$ cat src/rtl/d_mem_arb_pkg.sv
// Shared types and constants for the data-memory arbiter.
package d_mem_arb_pkg;

  typedef enum logic [1:0] {
    IDLE   = 2'd0,
    ACCESS = 2'd1,
    RESP   = 2'd2
  } state_e;

  localparam logic PORT0  = 1'b0;
  localparam logic PORT1  = 1'b1;
  localparam int   WAIT_W = 4;

endpackage

$ cat src/rtl/d_mem_arb_pick.sv
// Winner selection between the two requesters.
// D_MEM_ARB_RR_EN selects round-robin; otherwise port 0 has fixed priority.
module d_mem_arb_pick
  import d_mem_arb_pkg::*;
(
  input  logic       req0,
  input  logic       req1,
`ifdef D_MEM_ARB_RR_EN
  input  logic       last_winner,
`endif
  output logic [1:0] gnt
);

  always_comb begin
    gnt = 2'b00;
`ifdef D_MEM_ARB_RR_EN
    if (req0 && req1) begin
      if (last_winner == PORT1) gnt[PORT0] = 1'b1;
      else                      gnt[PORT1] = 1'b1;
    end else begin
      gnt[PORT0] = req0;
      gnt[PORT1] = req1;
    end
`else
    if (req0)      gnt[PORT0] = 1'b1;
    else if (req1) gnt[PORT1] = 1'b1;
`endif
  end

endmodule

$ cat src/rtl/d_mem_arbiter.sv
// Two-port arbiter/sequencer for the single-port data memory; all memory-side
// outputs are registered. Optional round-robin via D_MEM_ARB_RR_EN.
module d_mem_arbiter
  import d_mem_arb_pkg::*;
#(
  parameter int ADDR_W      = 32,
  parameter int DATA_W      = 32,
  parameter int WAIT_CYCLES = 1
) (
  input  logic              clk,
  input  logic              rst_n,
  input  logic              r0_req,
  input  logic              r0_we,
  input  logic [ADDR_W-1:0] r0_addr,
  input  logic [DATA_W-1:0] r0_wdata,
  output logic              r0_gnt,
  output logic              r0_done,
  output logic [DATA_W-1:0] r0_rdata,
  input  logic              r1_req,
  input  logic              r1_we,
  input  logic [ADDR_W-1:0] r1_addr,
  input  logic [DATA_W-1:0] r1_wdata,
  output logic              r1_gnt,
  output logic              r1_done,
  output logic [DATA_W-1:0] r1_rdata,
  output logic [ADDR_W-1:0] mem_addr,
  output logic [DATA_W-1:0] mem_wdata,
  output logic              mem_write,
  output logic              mem_read,
  input  logic [DATA_W-1:0] mem_rdata,
  output logic              busy
);

  localparam logic [WAIT_W-1:0] WAIT_LAST = WAIT_W'(WAIT_CYCLES);

  state_e            state, state_nxt;
  logic [WAIT_W-1:0] wait_cnt;
  logic              win;
  logic              we_q;
  logic [1:0]        pick;
  logic [1:0]        grant;
  logic              access_last;
  logic              sel_we;
  logic [ADDR_W-1:0] sel_addr;
  logic [DATA_W-1:0] sel_wdata;

`ifdef D_MEM_ARB_RR_EN
  logic last_winner;
`endif

  d_mem_arb_pick u_pick (
    .req0        (r0_req),
    .req1        (r1_req),
`ifdef D_MEM_ARB_RR_EN
    .last_winner (last_winner),
`endif
    .gnt         (pick)
  );

  assign access_last = (state == ACCESS) && (wait_cnt == WAIT_LAST);
  assign sel_we      = grant[PORT1] ? r1_we    : r0_we;
  assign sel_addr    = grant[PORT1] ? r1_addr  : r0_addr;
  assign sel_wdata   = grant[PORT1] ? r1_wdata : r0_wdata;

  always_ff @(posedge clk or negedge rst_n) begin
    if (!rst_n) state <= IDLE;
    else        state <= state_nxt;
  end

  always_comb begin
    state_nxt = state;
    case (state)
      IDLE:    if (|grant)     state_nxt = ACCESS;
      ACCESS:  if (access_last) state_nxt = RESP;
      RESP:    state_nxt = IDLE;
      default: state_nxt = IDLE;
    endcase
  end

  // Grant is gated by rst_n so nothing is offered while registers are held.
  always_comb begin
    grant   = (state == IDLE && rst_n) ? pick : 2'b00;
    r0_gnt  = grant[PORT0];
    r1_gnt  = grant[PORT1];
    r0_done = (state == RESP) && (win == PORT0);
    r1_done = (state == RESP) && (win == PORT1);
    busy    = (state != IDLE);
  end

  always_ff @(posedge clk or negedge rst_n) begin
    if (!rst_n) begin
      wait_cnt    <= '0;
      win         <= PORT0;
      we_q        <= 1'b0;
      mem_addr    <= '0;
      mem_wdata   <= '0;
      mem_write   <= 1'b0;
      mem_read    <= 1'b0;
      r0_rdata    <= '0;
      r1_rdata    <= '0;
`ifdef D_MEM_ARB_RR_EN
      last_winner <= PORT1;
`endif
    end else begin
      case (state)
        IDLE: if (|grant) begin
          win         <= grant[PORT1] ? PORT1 : PORT0;
          we_q        <= sel_we;
          mem_addr    <= sel_addr;
          mem_wdata   <= sel_wdata;
          mem_write   <= sel_we;
          mem_read    <= ~sel_we;
          wait_cnt    <= '0;
`ifdef D_MEM_ARB_RR_EN
          last_winner <= grant[PORT1] ? PORT1 : PORT0;
`endif
        end
        ACCESS: begin
          if (access_last) begin
            mem_write <= 1'b0;
            mem_read  <= 1'b0;
            if (!we_q) begin
              if (win == PORT0) r0_rdata <= mem_rdata;
              else              r1_rdata <= mem_rdata;
            end
          end else begin
            wait_cnt <= wait_cnt + 1'b1;
          end
        end
        default: ;
      endcase
    end
  end

endmodule
$ cat config.mk
export PLATFORM = asap7
export DESIGN_NAME = d_mem_arbiter
export DESIGN_NICKNAME = d
export VERILOG_FILES = /design/src/rtl/d_mem_arb_pkg.sv /design/src/rtl/d_mem_arb_pick.sv /design/src/rtl/d_mem_arbiter.sv
export SDC_FILE = /design/constraint.sdc
export NUM_CORES = 1
export LEC_CHECK = 0
export ABC_AREA = 1
export BUFFER_PORTS_ARGS = -buffer_cell BUFx2_ASAP7_75t_R
export CAP_MARGIN = 20
export CORE_UTILIZATION = 56
export CORNER = WC
export DETAILED_ROUTE_END_ITERATION = 10
export PLACE_DENSITY = 0.89
export SETUP_SLACK_MARGIN = 30.0
export SLEW_MARGIN = 20
export SYNTH_ARGS = -nofsm -noshare
export SYNTH_HDL_FRONTEND = slang
export SYNTH_SLANG_ARGS = --single-unit
$ cat constraint.sdc
# times in ps, capacitances in fF
create_clock -name clk -period 597 [get_ports clk]
set_input_delay 29.85 -clock clk [delete_from_list [all_inputs] [get_ports clk]]
set_output_delay 29.85 -clock clk [all_outputs]
set_load 2 [all_outputs]
# After elaboration in Yosys (flattened, before gate mapping)
# Cells that the tools add are included.
word_totals:
  elab_cells: 53
  register_bits: 138
  out_inout_bits: 135
op_classes:
  muxes: 19
  add_sub_neg: 1
  bitwise: 3
  n_reduce_logical: 14
  n_eq_ne: 6
ops:
  columns: ["cell", "n"]
  rows:
  - ["2-to-1 mux 32 bit", 2]
  - ["2-to-1 mux 1 bit", 8]
  - ["2-to-1 mux 4 bit", 2]
  - ["case mux 4 bit (2 select lines)", 1]
  - ["AND reduction 4 bit", 2]
  - ["2-to-1 mux 2 bit", 3]
  - ["inequality test 2 bit (second input constant)", 3]
  - ["AND reduction 3 bit", 2]
  - ["adder 4 x 1 -> 4 bit (second input constant)", 1]
  - ["equality test 4 x 1 -> 1 bit (second input constant)", 1]
  - ["logical AND 1 bit", 4]
  - ["case mux 1 bit (2 select lines)", 2]
  - ["case mux 2 bit (2 select lines)", 1]
  - ["AND reduction 2 bit", 2]
  - ["nonzero test 2 bit", 2]
  - ["inverter 1 bit", 3]
  - ["equality test 2 x 1 -> 1 bit (second input constant)", 1]
  - ["equality test 2 bit (second input constant)", 1]
  - ["zero test 2 bit", 1]
  - ["OR reduction 2 bit", 1]

# Logic depth before layout (Yosys ltp)
# Gate-level depths: netlist of the first run.
logic_depth:
  depth_word: 7
  depth_mapped: 8

# By module
# From an unflattened synthesis of the first run, not the netlist that was laid out.
unflattened:
  cells_unflattened: 791
  area_unflattened_um2: 112.980
by_module_without_submodules:
  columns: ["module", "cells_per_inst", "area_per_inst_um2", "instances"]
  rows:
  - ["d_mem_arbiter", 788, 112.703, 1]
  - ["d_mem_arb_pick", 3, 0.277, 1]

# Least setup slack after synthesis of the first run
# Ideal clock, no wire load.
synth_timing:
  path_type: "reg-to-reg"
  from: "reg wait_cnt[0]"
  to: "reg r0_rdata[10]"
  setup_slack_ps: 222.7
  t_required_ps: 560.3
  path_buffers: 1
  arrival_ps: 337.6
  path_stages_with_launch: 8
  path_cell_list: "DFFASRHQNx1 -> INVx3 -> NAND2x1 -> NOR2x1 -> NAND3x2 -> BUFx4f -> OAI21x1 -> OAI21x1"
synth_between:
  elab_chain_cells: 3
synth_lines:
  columns: ["item", "line", "rtl"]
  rows:
  - ["from (decl)", "d_mem_arbiter.sv:37", "logic [WAIT_W-1:0] wait_cnt;"]
  - ["from (signal assigned)", "d_mem_arbiter.sv:127", "wait_cnt <= wait_cnt + 1'b1;"]
  - ["equality test 4 x 1 -> 1 bit", "d_mem_arbiter.sv:60", "assign access_last = (state == ACCESS) && (wait_cnt == WAIT_LAST);"]
  - ["logical AND 1 bit", "d_mem_arbiter.sv:60", null]
  - ["AND reduction 4 bit (no source line)", null, null]
  - ["to (signal assigned)", "d_mem_arbiter.sv:123", "if (win == PORT0) r0_rdata <= mem_rdata;"]
  - ["to (decl)", "d_mem_arbiter.sv:18", "output logic [DATA_W-1:0] r0_rdata,"]
# No other way between the ends.
# A chain may end at the register's enable or synchronous reset.

# Worst setup path in the final report of the first run
layout_timing:
  from: "reg state[0]"
  to: "out r1_gnt"
layout_between:
  elab_chain_cells: 3
layout_lines:
  columns: ["item", "line", "rtl"]
  rows:
  - ["from (decl)", "d_mem_arbiter.sv:36", "state_e state, state_nxt;"]
  - ["from (signal assigned)", "d_mem_arbiter.sv:67", "else state <= state_nxt;"]
  - ["zero test 2 bit", "d_mem_arbiter.sv:82", "grant = (state == IDLE && rst_n) ? pick : 2'b00;"]
  - ["logical AND 1 bit", "d_mem_arbiter.sv:82", null]
  - ["2-to-1 mux 2 bit", "d_mem_arbiter.sv:82", null]
  - ["to (decl)", "d_mem_arbiter.sv:23", "output logic r1_gnt,"]
# No other way between the ends.

==> results of run 1 <==
==> state kept, by name, summed over array words and instances (netlist names) <==
register	count
mem_addr	32
mem_read	1
mem_wdata	32
mem_write	1
r0_rdata	32
r1_rdata	32
state	2
wait_cnt	4
we_q	1
win	1
==> stage by stage <==
stage | util | total power [mW]
6_report | 0.916 | 1.44
5_1_grt | 0.916 | 1.46
4_1_cts | 0.833 | 1.33
3_5_place_dp | 0.707 | 1.05
3_3_place_gp | 0.705 | 1.04
2_1_floorplan | - | 0.876
==> kinds of logic after synthesis <==
logic type | synth area share
other | 0.000389
and+or+nand+nor | 0.132
AOI/OAI and AO/OA | 0.281
DFF | 0.466
xor gates and xnor gates | 0.00143
buffers and inverters | 0.120
==> routing by layer <==
metal  track usage  routed length [um]  vias up
M7               0                  10        -
M6               0                   5        4
M5          0.0622                 383        8
M4          0.0804                 932      366
M3           0.327                2210     1833
M2           0.328                1150     6358
M1               -                   -     4136
==> cell type report <==
type                       count  share of cell area
tap                          104              0.0167
clock buffer                  24              0.0247
timing repair buffer         810               0.333
tie                          138              0.0333
multi-input combinational    429               0.257
clock inverter                 8             0.00378
inverter                     173              0.0426
sequential                   138               0.289
==> critical path: stages (launching register included) <==
cell	delay, ps
DFFASRHQNx1	125
AND3x4	68
NAND2x2	23
INVx5	58
BUFx12f	75
BUFx2	43
==> timing repair <==
| action | CTS | global route |
|---|---|---|
| endpoints found under the setup margin | 2 | 2 |
| hold buffers | 271 | 214 |
| hold endpoints to repair | 175 | 105 |
==> power groups by stage <==
stage | Combinational [mW] | Sequential [mW] | Clock (mW)
2_1_floorplan | 0.462 | 0.414 | 0
3_3_place_gp | 0.619 | 0.418 | 0
3_5_place_dp | 0.627 | 0.420 | 0
4_1_cts | 0.702 | 0.415 | 0.212
5_1_grt | 0.811 | 0.431 | 0.221
6_report | 0.791 | 0.428 | 0.217
==> cell usage after synthesis (2+ instances only) <==
cell / number / share of area
OAI21x1: 198 / 0.21
INVx1: 169 / 0.066
DFFASRHQNx1: 138 / 0.47
NAND2x1: 71 / 0.055
AOI21x1: 69 / 0.072
NOR2x1: 68 / 0.053
BUFx3: 19 / 0.015
BUFx2: 10 / 0.0065
BUFx6f: 8 / 0.010
BUFx12f: 6 / 0.014
BUFx4f: 5 / 0.0052
AND3x1: 4 / 0.0031
AND2x2: 3 / 0.0023
NAND3x1: 3 / 0.0043
NAND3x2: 3 / 0.0078
AO21x1: 2 / 0.0016
INVx2: 2 / 0.0010
INVx3: 2 / 0.0013
OR3x1: 2 / 0.0016
==> worst paths after layout <==
check	slack [ps]	cells after the start	endpoint
min in group asynchronous	2	5	r0_rdata[24]$_DFFE_PN0P_
min reg2reg	95	3	r0_rdata[22]$_DFFE_PN0P_
max	9	5	r1_gnt
max reg2reg	24	9	mem_addr[6]$_DFFE_PN0P_
min	-0.4	5	mem_wdata[18]$_DFFE_PN0P_
max in group asynchronous	483	5	mem_wdata[26]$_DFFE_PN0P_
==> flow_metrics.py, run 1 <==
metrics = {
    "yosys": {
        "synth.avg_cell_area_um2": 0.142,
        "yosysSeqAreaShare": 0.466,
        "yosys_warnings": 1,
        "syn_area_um2": 112,
        "syn_inst": 790,
        "synthDistinctLibCells": 27,
        "async_flop_share": 1.00,
        "synth_seq_cells": 138,
        "synth_top_flop_cell": "DFFASRHQNx1",
    },
    "place": {
        "dp_hpwl_um": 1980,
        "placed_cell_area_um2": 140,
        "dp.cells": 1305,
        "io_buffers": 300,
        "dp_worst_setup_slack_ps": 115,
        "gp_congestion": 0.583,
    },
    "finish": {
        "fin_area_um2": 181,
        "mostFrequentLayoutCells": "BUFx2 (795), OAI21x1 (198), INVx1 (169)",
        "regArea_um2": 52.3,
        "layout_commonest_cell": "BUFx2",
        "fin_cells": 1824,
        "area_growth_syn_to_layout_pct": 61.3,
        "drive_gt1_frac": 0.499,
        "finalNetCount": 1873,
        "n_fill_cell": 502,
        "n_antenna_cell": 0,
        "multiInputGateArea_um2": 46.5,
    },
    "worst_setup_path": {
        "crit_start": "state[0]$_DFFE_PN0P_",
        "crit_type": "reg2out",
        "arrival_ps": 558,
        "cp.required_ps": 567,
        "crit_path_end_kind": "primary output",
        "r2r-start": "state[0]$_DFFE_PN0P_",
        "cp_max_fo": 37,
        "worstSetupStartpointType": "flip-flop",
    },
    "clock_tree": {
        "tritoncts": "done",
        "htreeDepth": 4,
        "insertion_delay_ps": 124,
        "cts_setup_buffers": 0,
        "clockRootBuffer": "BUFx4",
        "clk_pin_slew_ps": 25,
        "clock_path_buffers": 2,
        "numCtsBuffers": 17,
        "clock_sinks": 138,
    },
    "sta": {
        "min_period_ps": 588,
        "slew_viol_final": 0,
        "finClkSkew_ps": 7.87,
        "worst_slack_ps": 9.04,
        "min_period_over_period": 0.985,
        "tightestPinTransition_ps": 247,
        "fmax_ghz": 1.70,
        "rsz0062_at_grt": "no",
        "fin_setup_tns_ps": 0,
        "setup_viol": 0,
        "whs_ps": -0.424,
        "relSlewSlack": 0.227,
        "final-hold-violation-count": 1,
    },
    "grt": {
        "grt_pass1_wl_um": 5390,
        "grt_max_degree": 69,
        "grt_overflow": 0,
        "grt.total_usage": 0.162,
        "grt_pass1_vias": 10164,
    },
    "power": {
        "p_int_mw": 0.814,
        "cellPowerDensity_nw_per_um2": 7920,
        "leakage_nw": 1900,
        "p_seq_frac": 0.298,
        "clkPwrFrac": 0.151,
        "power.switching_mw": 0.620,
        "pwr-share-comb": 0.551,
        "swShare": 0.432,
        "ir_drop_mv": 4.26,
    },
    "hold_path": {
        "hp-start": "r0_wdata[18]",
        "worstHoldPathType": "in2reg",
    },
    "route": {
        "drc": 0,
        "viasPerCell": 6.97,
        "wire_per_inst_um": 2.57,
        "drt-initial-drc-count": 297,
        "wirelength_um": 4690,
        "ant_nets": 0,
        "firstDrtPassIters": 4,
        "vias": 12705,
    },
    "run": {
        "cap_violations": 0,
    },
    "die": {
        "die_x_um": 16.2,
        "start_util": 0.568,
        "placementRows": 52,
        "ios": 301,
        "design.die.area_um2": 261,
        "die_h_um": 16.2,
        "core_area_um2": 198,
    },
    "status": {
        "failed_checks": "hold timing",
        "status": "finished, violations left",
    },
}
Note: power is estimated with default switching activity, not from simulation.
==> run 2: changes to the inputs <==
--- a/config.mk
+++ b/config.mk
@@ -8,11 +8,13 @@
 export ABC_AREA = 1
 export BUFFER_PORTS_ARGS = -buffer_cell BUFx2_ASAP7_75t_R
 export CAP_MARGIN = 20
-export CORE_UTILIZATION = 56
+export CORE_UTILIZATION = 39
 export CORNER = WC
 export DETAILED_ROUTE_END_ITERATION = 10
-export PLACE_DENSITY = 0.89
+export HOLD_SLACK_MARGIN = 8.0
+export PLACE_DENSITY = 0.66
 export SETUP_SLACK_MARGIN = 30.0
+export SKIP_LAST_GASP = 1
 export SLEW_MARGIN = 20
 export SYNTH_ARGS = -nofsm -noshare
 export SYNTH_HDL_FRONTEND = slang
==> run 2 against run 1 <==
  * The flow now finishes without violations
  * Power is 3.1% lower
  * Final area is 2.6% higher
  * Via count is 12% lower
  * Combinational power is 3.0% lower
  * Global-route usage is 6.1 points lower
  * Worst setup slack better by 50 ps
  * Final cell count is 4.2% higher
  * Critical path type is now reg2reg
  * Critical endpoint is now mem_addr[1]$_DFFE_PN0P_
  * Largest cell class unchanged
  * Largest power group unchanged
==> flow_metrics.py, run 2 (synthesis results as in run 1) <==
metrics = {
    "sta": {
        "min_period_ps": 538,
        "finClkSkew_ps": 7.63,
        "fin_setup_tns_ps": 0,
        "final-hold-violation-count": 0,
        "fmax_ghz": 1.86,
        "setup_viol": 0,
        "relSlewSlack": 0.296,
        "min_period_over_period": 0.902,
        "rsz0062_at_grt": "no",
        "whs_ps": 12.3,
        "slew_viol_final": 0,
        "worst_slack_ps": 58.7,
        "tightestPinTransition_ps": 225,
    },
    "worst_setup_path": {
        "crit_path_end_kind": "flip-flop",
        "worstSetupStartpointType": "flip-flop",
        "r2r_slack_ps": 59,
        "crit_type": "reg2reg",
        "cp.required_ps": 686,
        "crit_family": "buffers and inverters",
        "cp_num_buf_inv": 5,
        "cpMaxStageDelayCell": "DFFASRHQNx1",
        "slowest_delay_ps": 126,
        "cp_max_fo": 31,
        "critical_path.cell_chain": "AND3x4, NAND2x2, BUFx6f, BUFx16f, BUFx16f, NOR2x1, BUFx2, OAI21x1, BUFx2",
        "arrival_ps": 628,
    },
    "grt": {
        "grt_pass1_wl_um": 4680,
        "grt_max_degree": 66,
        "grt_pass1_vias": 9395,
        "grt_overflow": 0,
        "grt.total_usage": 0.101,
    },
    "finish": {
        "finalNetCount": 1931,
        "fin_util": 0.657,
        "area_growth_syn_to_layout_pct": 65.5,
        "n_fill_cell": 1264,
        "regArea_um2": 52.3,
        "n_antenna_cell": 0,
        "drive_gt1_frac": 0.515,
        "layout_commonest_cell": "BUFx2",
        "multiInputGateArea_um2": 46.5,
        "mostFrequentLayoutCells": "BUFx2 (846), OAI21x1 (198), INVx1 (169)",
    },
    "route": {
        "firstDrtPassIters": 4,
        "wirelength_um": 3430,
        "drc": 0,
        "ant_nets": 0,
        "wire_per_inst_um": 1.80,
        "viasPerCell": 5.90,
        "vias": 11220,
        "drt-initial-drc-count": 134,
    },
    "die": {
        "placementRows": 62,
        "die_h_um": 19.0,
        "ios": 301,
        "die_x_um": 19.0,
        "core_area_um2": 283,
        "start_util": 0.397,
        "design.die.area_um2": 360,
    },
    "place": {
        "dp_hpwl_um": 2030,
        "gp_congestion": 0.552,
        "io_buffers": 300,
        "dp_worst_setup_slack_ps": 129,
    },
    "power": {
        "cellPowerDensity_nw_per_um2": 7490,
        "power.total_mw": 1.39,
        "ir_drop_mv": 2.88,
        "leakage_nw": 1960,
    },
    "clock_tree": {
        "insertion_delay_ps": 123,
        "clockRootBuffer": "BUFx4",
        "clock_sinks": 138,
        "clk_pin_slew_ps": 23,
        "tritoncts": "done",
        "clock_path_buffers": 2,
        "htreeDepth": 4,
        "numCtsBuffers": 17,
    },
    "status": {
        "status": "complete, no violations",
    },
    "run": {
        "cap_violations": 0,
    },
    "hold_path": {
        "worstHoldPathType": "in2reg",
    },
}
## run 2: cell count changes in the layout (fill, tap and decap cells not counted), sizes merged
cell / previous run / this run
INV: 181 / 182
BUF: 834 / 890
## run 2: per-layer routing
layer,vias to the layer above,wire [um],global-route usage
M7,-,0,0
M6,0,0,0
M5,0,141,0.0312
M4,155,474,0.0623
M3,888,1710,0.194
M2,5926,1100,0.210
M1,4251,-,-
## run 2: per-stage QoR
step	instance area, um2	instances
finish	186	1901
global route	186	1901
CTS	166	1629
detailed placement	141	1325
global placement	141	1325
floorplan	118	927
## run 2: layout make-up
type,count,share of cell area
tap,124,0.0194
clock buffer,22,0.0231
sequential,138,0.281
timing repair buffer,868,0.348
clock inverter,9,0.00400
inverter,173,0.0415
multi-input combinational,429,0.250
tie,138,0.0325
## run 2: final timing paths
check / from / to / depth (start not counted)
max: state[0]$_DFFE_PN0P_ / mem_addr[1]$_DFFE_PN0P_ / 9
min: mem_rdata[21] / r1_rdata[21]$_DFFE_PN0P_ / 6
max reg2reg: state[0]$_DFFE_PN0P_ / mem_addr[1]$_DFFE_PN0P_ / 9
min reg2reg: r0_rdata[30]$_DFFE_PN0P_ / r0_rdata[30]$_DFFE_PN0P_ / 3
max in group asynchronous: rst_n / mem_addr[25]$_DFFE_PN0P_ / 5
min in group asynchronous: rst_n / mem_addr[18]$_DFFE_PN0P_ / 6
## run 2: power by group
group | total (mW) | internal (mW) | leakage (nW) | switching [mW]
clock | 0.210 | 0.122 | 99.6 | 0.0884
combinational | 0.767 | 0.332 | 1520 | 0.434
sequential | 0.415 | 0.375 | 341 | 0.0394
total | 1.39 | 0.829 | 1960 | 0.561
## run 2: tightest hold or removal path: stages
cell     delay (ps)
BUFx2            23
BUFx2            27
BUFx2            27
INVx1            10
BUFx2            28
OAI21x1          14
## run 2: what timing repair did
| action | 4_1_cts | 5_1_grt |
|---|---|---|
| endpoints found under the setup margin | 1 | 0 |
| hold buffers | 273 | 270 |
| endpoints found under the hold margin | 173 | 121 |
| setup buffers | 0 | 0 |
